## config.mk

```make
export PLATFORM = ihp-sg13g2
export DESIGN_NAME = cache_mem_ctrl
export DESIGN_NICKNAME = d
export VERILOG_FILES = /design/src/rtl/cache_mem_ctrl.sv
export SDC_FILE = /design/constraint.sdc
export NUM_CORES = 1
export LEC_CHECK = 0
export BUFFER_PORTS_ARGS = -buffer_cell sg13g2_buf_4
export CORE_MARGIN = 22
export CORE_UTILIZATION = 56
export CTS_CLUSTER_DIAMETER = 40
export DETAILED_ROUTE_END_ITERATION = 6
export PLACE_DENSITY = 0.94
export SLEW_MARGIN = 5
export SYNTH_ARGS = -nofsm -noshare
export SYNTH_HDL_FRONTEND = slang
export SYNTH_SLANG_ARGS = --single-unit
```

## constraint.sdc

```tcl
create_clock -name clk -period 15.1 [get_ports clk]
set_clock_uncertainty 0.1 [all_clocks]
set_input_delay 3.02 -clock clk [delete_from_list [all_inputs] [get_ports clk]]
set_output_delay 3.02 -clock clk [all_outputs]
set_load 0.05 [all_outputs]
```

## src/rtl/cache_mem_ctrl.sv

```systemverilog
// Line-fill / write-through memory controller shared by the I-cache, D-cache and store buffer.
// One requester is served at a time: 8-beat line reads for cache misses, single-word store writes.
module cache_mem_ctrl (
  input  logic         clk,
  input  logic         rst,
  input  logic         ic_req,
  input  logic [22:0]  ic_addr,
  input  logic         dc_req,
  input  logic [22:0]  dc_addr,
  input  logic         sb_req,
  input  logic [22:0]  sb_addr,
  input  logic [31:0]  sb_data,
  output logic         sb_ack,
  output logic         mem_rd,
  output logic         mem_wr,
  output logic [22:0]  mem_addr,
  output logic [31:0]  mem_wdata,
  input  logic [31:0]  mem_rdata,
  input  logic         mem_ready,
  output logic [255:0] line_out,
  output logic         ic_we_mem,
  output logic         dc_we_mem
);

  typedef enum logic [1:0] {IDLE, READ, FILL, WRITE} state_t;
  typedef enum logic [1:0] {SRC_IC, SRC_DC, SRC_SB} src_t;

  state_t      state, state_nxt;
  src_t        last, gnt, pick;
  logic [22:0] addr_q;
  logic [31:0] data_q;
  logic [2:0]  beat;
  logic        any_req, hazard;

  assign any_req = ic_req | dc_req | sb_req;
  // A store to the line being missed must reach memory before the line is read back.
  assign hazard  = dc_req && sb_req && (dc_addr[22:3] == sb_addr[22:3]);

  // Round-robin: search starts just after the last granted requester.
  always_comb begin
    pick = last;
    case (last)
      SRC_IC: begin
        if (dc_req)      pick = SRC_DC;
        else if (sb_req) pick = SRC_SB;
        else if (ic_req) pick = SRC_IC;
      end
      SRC_DC: begin
        if (sb_req)      pick = SRC_SB;
        else if (ic_req) pick = SRC_IC;
        else if (dc_req) pick = SRC_DC;
      end
      default: begin
        if (ic_req)      pick = SRC_IC;
        else if (dc_req) pick = SRC_DC;
        else if (sb_req) pick = SRC_SB;
      end
    endcase
    if (hazard) pick = SRC_SB;
  end

  always_comb begin
    state_nxt = state;
    case (state)
      IDLE: begin
        if (any_req) begin
          if (pick == SRC_SB) state_nxt = WRITE;
          else                state_nxt = READ;
        end
      end
      READ:    if (mem_ready && beat == 3'd7) state_nxt = FILL;
      FILL:    state_nxt = IDLE;
      WRITE:   if (mem_ready) state_nxt = IDLE;
      default: state_nxt = IDLE;
    endcase
  end

  always_ff @(posedge clk or posedge rst) begin
    if (rst) state <= IDLE;
    else     state <= state_nxt;
  end

  assign mem_rd    = (state == READ);
  assign mem_wr    = (state == WRITE);
  assign mem_addr  = mem_rd ? {addr_q[22:3], beat} : (mem_wr ? addr_q : 23'd0);
  assign mem_wdata = mem_wr ? data_q : 32'd0;
  assign sb_ack    = mem_wr & mem_ready;
  assign ic_we_mem = (state == FILL) && (gnt == SRC_IC);
  assign dc_we_mem = (state == FILL) && (gnt == SRC_DC);

  always_ff @(posedge clk or posedge rst) begin
    if (rst) begin
      last     <= SRC_SB;
      gnt      <= SRC_SB;
      addr_q   <= '0;
      data_q   <= '0;
      beat     <= '0;
      line_out <= '0;
    end else begin
      if (state == IDLE && any_req) begin
        last <= pick;
        gnt  <= pick;
        beat <= '0;
        case (pick)
          SRC_IC:  addr_q <= ic_addr;
          SRC_DC:  addr_q <= dc_addr;
          default: begin
            addr_q <= sb_addr;
            data_q <= sb_data;
          end
        endcase
      end
      // beat wraps to 0 on the eighth word, ready for the next line.
      if (state == READ && mem_ready) begin
        line_out[{beat, 5'b0} +: 32] <= mem_rdata;
        beat <= beat + 3'd1;
      end
    end
  end

endmodule

```

==> flow_summary.yaml, run 1 <==
run:
  maxCapViolCount: 0
sta:
  hold_ws_ps: 212
  setup-violations-final: 0
  fin_crit_sh_pct: 42.7
  setup-tns-final_ps: 0
  hold_viol: 0
  fmax_ghz: 0.155
  fanout_violations: 0
  setup_ws_ps: 8650
  rsz0062_at_grt: "no"
  period_needed_ps: 6450
  max-slew-margin-rel_pct: 77.8
  drv_slew: 0
  worstMarginPinSlew_ps: 555
grt:
  grt_pass1_wl_um: 95300
  grt_pass1_vias: 10500
  antenna_found_initial: 0
  track_usage_pct: 13.3
  grt-ovfl-total: 0
  grt_max_degree: 9
min_path:
  hold_end: "data_q[28]$_DFFE_PP0P_"
  min-delay-start: "data_q[28]$_DFFE_PP0P_"
  whs_path_depth: 1
  hold_class: "flip-flop to flip-flop"
synthesis:
  netlist_area_mm2: 0.0248
  ys_top_cells_by_area: "dfrbpq_1 (63%), mux2_1 (23%), and2_1 (2.2%)"
  synth_largest_area_cell: "dfrbpq_1"
  postSynthAreaPerCell_um2: 25.8
  synth_top_cell_area_share_pct: 62.8
  ys_ff_latch: 318
  yosys.cell_types.count: 33
  seq_area_frac_synth_pct: 62.8
  ys_warn_count: 1
  synth.net_count: 1101
  synth_cells: 962
finish:
  multi_input_area_mm2: 0.00817
  syn_to_final_growth_pct: 39.0
  area.sequential_mm2: 0.0156
  final_util_pct: 78.8
  drive_above_1_share_pct: 36.1
  fin_nets: 1641
  antenna_cells: 0
  fillers: 1355
  final_cell_count_no_fill: 1532
die:
  core_mm2: 0.0437
  die_area_mm2: 0.0647
  start_util_pct: 56.7
  io_pins: 455
  dieWidth_um: 254
  die_h_um: 254
  rows: 55
  tapCellCount: 0
critical_path:
  r2r-end: "line_out[48]$_DFFE_PP0P_"
  critPathKind: "input port to output pin"
  cp.arrival_ps: 3330
  cp_slowest_cell: "buf_4"
  cp_data_required_time_ps: 11980
  worstReg2RegStart: "state[1]$_DFFE_PP0P_"
  rr_worst_depth: 8
  regToRegSetupSlack_ps: 12840
  cp_max_fo: 4
  max_stage_delay_ps: 130
  worstSetupEndpointType: "output pin"
  path_cells: "buf_4 -> and2_1 -> buf_4"
  cp_common_cell: "buf_4"
  start_kind: "input port"
clock_tree:
  clockBufferDepth: 3
  cts_hold_buffers: 0
  cts_buffers: 58
  cts_setup_buffers: 0
  ctsResizeCount: 0
  cts_tree: "built"
  htreeDepth: 3
  clockRootBuffer: "buf_8"
  clk_pin_slew_worst_paths_ps: 20
  cts.sinks: 318
  clk_latency_ps: 320
place:
  gp_congestion: 0.641
  io_buffers: 454
  dpl_worst_slack_ps: 8660
  dp_hpwl_um: 49900
  dp.cells: 1442
route:
  detail_route.vias_per_cell: 6.56
  first_pass_iters: 5
  drt_iter0_markers: 528
  drc: 0
  vias: 10000
  ant_nets: 0
  routed_wl_um: 66800
  routedWlPerCell_um: 43.6
power:
  powerDensity_mw_per_mm2: 126
  ir_worst_vdd_mv: 1.57
  p_leak_nw: 984
status:
  run_status: "finished clean"
[how the worst max path moves through the flow]
stage,startpoint,endpoint,slack [ps],depth (start not counted)
6_report,mem_ready,sb_ack,8650,3
5_1_grt,mem_ready,sb_ack,8640,3
4_1_cts,mem_ready,sb_ack,8660,3
3_5_place_dp,mem_ready,sb_ack,8660,3
3_3_place_gp,mem_ready,sb_ack,8670,3
2_1_floorplan,rst,addr_q[0]$_DFFE_PP0P_,6410,1
[registers in the layout, summed over array words and instances (netlist names)]
signal    cells
line_out    256
data_q       32
gnt           2
beat          3
state         2
addr_q       23
[metrics by stage]
step	total power [mW]	instance area, um2
floorplan	2.78	24800
finish	4.35	34500
global placement	3.32	31200
detailed placement	3.36	31200
CTS	4.35	34500
global route	4.46	34500
[critical path, delay by kind of cell]
family                 cells  cell delay [ps]
and+or+nand+nor            1              100
buffers and inverters      2              210
[final cells by class]
type	count	share of cell area (%)
flip-flops and latches	318	45.2
multi-input cells	548	23.7
repair buffers	574	21.7
clock buffers	78	9.19
clock inverters	12	0.221
inverters	2	0.0316
[Yosys cell counts]
cell type    n
nor2_1       2
buf_16       1
dfrbpq_1   318
or2_1        1
nand2_2      1
nand3_1     25
and3_1       2
nand2_1      6
buf_2       26
xor2_1      16
a21oi_2      2
nor3_2       4
nand2b_1     5
nand4_1      1
and2_1      61
nor2_2       4
o21ai_1     29
buf_8       16
a21o_1      27
mux2_1     314
nor4_2       3
nor4_1       2
a22oi_1     23
buf_4        2
a21oi_1      5
xnor2_1      4
buf_1       49
and4_1       1
or3_1        1
nor2b_2      1
nor2b_1      5
inv_1        2
nor3_1       3
[logic make-up (layout without fill, tap and decap cells)]
group,count (synthesis),count (layout),synth area share [%]
buf+inv,96,666,4.25
simple gates,128,128,5.03
xor+xnor,20,20,1.17
mux,314,314,23.0
compound gates,86,86,3.75
flops,318,318,62.8
[per-layer routing]
layer,up-vias,wire length [um],GRT usage (%)
Metal1,4741,-,-
Metal2,5004,35500,33.7
Metal3,291,29400,20.4
Metal4,8,1890,0.458
Metal5,-,52,0
[where the power goes]
part           total, mW  switching, mW  internal, mW
clock              0.958          0.290         0.667
combinational       1.55          0.921         0.629
sequential          1.84          0.168          1.67
[cell usage in the layout (no fill, tap or decap)]
cell type	instances
xnor2_1	4
a22oi_1	23
buf_1	120
a21oi_1	5
inv_2	6
nor2_2	4
and3_1	2
mux2_1	314
nand2b_1	5
buf_4	454
and4_1	1
buf_8	17
or3_1	1
xor2_1	16
nor3_2	4
buf_16	61
and2_1	61
nand2_2	1
nand4_1	1
o21ai_1	29
nor4_2	3
inv_1	8
nand2_1	6
nor2b_2	1
a21oi_2	2
nor3_1	3
or2_1	1
dfrbpq_1	318
nand3_1	25
a21o_1	27
nor2_1	2
nor4_1	2
nor2b_1	5
(Power assumes the default switching activity.)
==> run 2, diff against run 1 <==
ABC_AREA = 1   (was unset)
CORE_UTILIZATION = 52   (was 56)
PLACE_DENSITY = 0.88   (was 0.94)
clock period = 6.3 ns   (was 15.1 ns; I/O delays follow)
==> run 2 against run 1 <==
  * Sequential cell count unchanged
  * Non-clock buffer count up 47
  * Synthesized cell count up 44%
  * Sequential share of layout area down 0.67 points
  * Via count up 27%
  * Total power up 140%
  * Largest cell class unchanged
  * Critical path depth up 1
  * Routed wire length up 7.7%
==> flow_summary.yaml, run 2 <==
clock_tree:
  ctsResizeCount: 0
  htreeDepth: 3
  cts_tree: "built"
  clockRootBuffer: "buf_8"
  cts_setup_buffers: 0
  cts.sinks: 318
  cts_hold_buffers: 0
  clk_latency_ps: 320
  clockBufferDepth: 3
  clk_pin_slew_worst_paths_ps: 20
  cts_buffers: 65
grt:
  globalRoutemetal3Util_pct: 19.9
  grt_busiest_layer: "Metal2"
  antenna_found_initial: 0
  track_usage_pct: 13.2
  grtUsagemetal2_pct: 34.0
  grt_max_degree: 9
  grt-ovfl-total: 0
  grt_pass1_wl_um: 103000
  metal4_usage_pct: 0.408
  grt_pass1_vias: 12400
route:
  vias: 12800
  first_pass_iters: 5
  drc: 0
  detail_route.vias_per_cell: 6.31
  routed_wl_um: 71900
  ant_nets: 0
  routedWlPerCell_um: 35.5
  drt_iter0_markers: 861
synthesis:
  synth_commonest_cells: "dfrbpq_1 (318), nand2_1 (303), o21ai_1 (204)"
  synth_cells: 1388
  ys_top_cells_by_area: "dfrbpq_1 (62%), nand2_1 (8.8%), o21ai_1 (7.4%)"
  synth.net_count: 1527
  post-synth-top-count-cell: "dfrbpq_1"
  synthFlopType: "dfrbpq_1"
  ys_ff_latch: 318
  synth_largest_area_cell: "dfrbpq_1"
  yosys.cell_types.count: 26
  netlist_area_mm2: 0.0251
  synth_top_cell_area_share_pct: 62.2
  postSynthAreaPerCell_um2: 18.0
  seq_area_frac_synth_pct: 62.2
  ys_warn_count: 1
power:
  powerDensity_mw_per_mm2: 297
  p_leak_nw: 1130
  power_mw: 10.4
  ir_worst_vdd_mv: 3.09
finish:
  syn_to_final_growth_pct: 39.6
  drive_above_1_share_pct: 28.2
  largest_register_ffs: 256
  final_cell_count_no_fill: 2024
  antenna_cells: 0
  top_register: "line_out"
  fin_nets: 2123
  layout_common_cells: "buf_4 (454), dfrbpq_1 (318), nand2_1 (303)"
  fillers: 1845
  final_common_cell: "buf_4"
  top_regs: "line_out x256, data_q x32, addr_q x23"
  layout.cell_area.non_filler_mm2: 0.0350
die:
  die_area_mm2: 0.0694
  dieWidth_um: 263
  die_h_um: 263
  tapCellCount: 0
  rows: 57
  start_util_pct: 53.0
  io_pins: 455
  core_mm2: 0.0473
critical_path:
  regToRegSetupSlack_ps: 3980
  start_kind: "input port"
  cp_max_fo: 4
  critPathKind: "input port to output pin"
  cp.arrival_ps: 1670
  worstSetupEndpointType: "output pin"
  cp_data_required_time_ps: 4940
sta:
  setup-violations-final: 0
  worstMarginPinSlew_ps: 519
  fanout_violations: 0
  fin_crit_sh_pct: 48.1
  setup-tns-final_ps: 0
  period_needed_ps: 3030
  hold_viol: 0
  setup_ws_ps: 3270
  max-slew-margin-rel_pct: 79.3
  fmax_ghz: 0.330
  rsz0062_at_grt: "no"
  drv_slew: 0
min_path:
  hold_class: "flip-flop to flip-flop"
status:
  run_status: "finished clean"
place:
  placed_cell_area_mm2: 0.0316
  dp.cells: 1917
  dp_hpwl_um: 55600
  io_buffers: 454
  dpl_worst_slack_ps: 3130
  gp_congestion: 0.621
run:
  maxCapViolCount: 0
[run 2: changes by cell type in the layout (fill, tap and decap cells not counted), moves of 27 or more]
cell	before	now
nand2_1	6	303
mux2_1	314	32
o21ai_1	29	204
nor2_1	2	147
inv_1	8	88
a21oi_1	5	77
and2_1	61	1
nand4_1	1	49
buf_1	120	167
nor2b_1	5	42
a21o_1	27	0
[run 2: logic make-up (layout without fill, tap and decap cells)]
group | after synthesis | in the layout | synth area share (%)
xor gates and xnor gates | 8 | 8 | 0.464
DFF | 318 | 318 | 62.2
and+or+nand+nor | 567 | 567 | 17.7
muxes | 32 | 32 | 2.32
AOI/OAI and AO/OA | 283 | 283 | 10.3
buffers and inverters | 180 | 816 | 7.07
[run 2: layout make-up]
class,count,area (um2),share of cell area (%)
Clock buffer,79,3170,9.06
Clock inverter,28,218,0.622
Inverter,88,508,1.45
Multi-Input combinational cell,890,7700,22.0
Sequential cell,318,15600,44.5
Timing Repair Buffer,621,7800,22.3
[run 2: metrics by stage]
stage               hold WS, ps  util (%)
floorplan                   187         -
detailed placement          184      66.8
global route                204      74.0
global placement            180      66.8
finish                      190      74.0
CTS                         192      74.0
[run 2: report_power, final]
group          internal (mW)  switching [mW]
clock network           1.62           0.733
logic                   1.27            2.43
registers               3.94           0.385
total                   6.83            3.55
[run 2: worst paths after layout]
path / depth (start not counted) / startpoint / endpoint
max: 4 / mem_ready / sb_ack
min: 2 / line_out[5]$_DFFE_PP0P_ / line_out[5]$_DFFE_PP0P_
max reg2reg: 14 / state[0]$_DFFE_PP0P_ / line_out[165]$_DFFE_PP0P_
min reg2reg: 2 / line_out[5]$_DFFE_PP0P_ / line_out[5]$_DFFE_PP0P_
max in group asynchronous: 8 / rst / line_out[79]$_DFFE_PP0P_
min in group asynchronous: 2 / rst / line_out[183]$_DFFE_PP0P_
[run 2: worst max-delay path, cell delays in order]
cell and delay (ps):
buf_4 60, inv_1 80, nor2_1 110, buf_4 160
[run 2: layer usage]
| metal | vias up | wire [um] |
|---|---|---|
| Metal5 | - | 98 |
| Metal2 | 6196 | 37000 |
| Metal1 | 6020 | - |
| Metal3 | 535 | 31300 |
| Metal4 | 14 | 3460 |
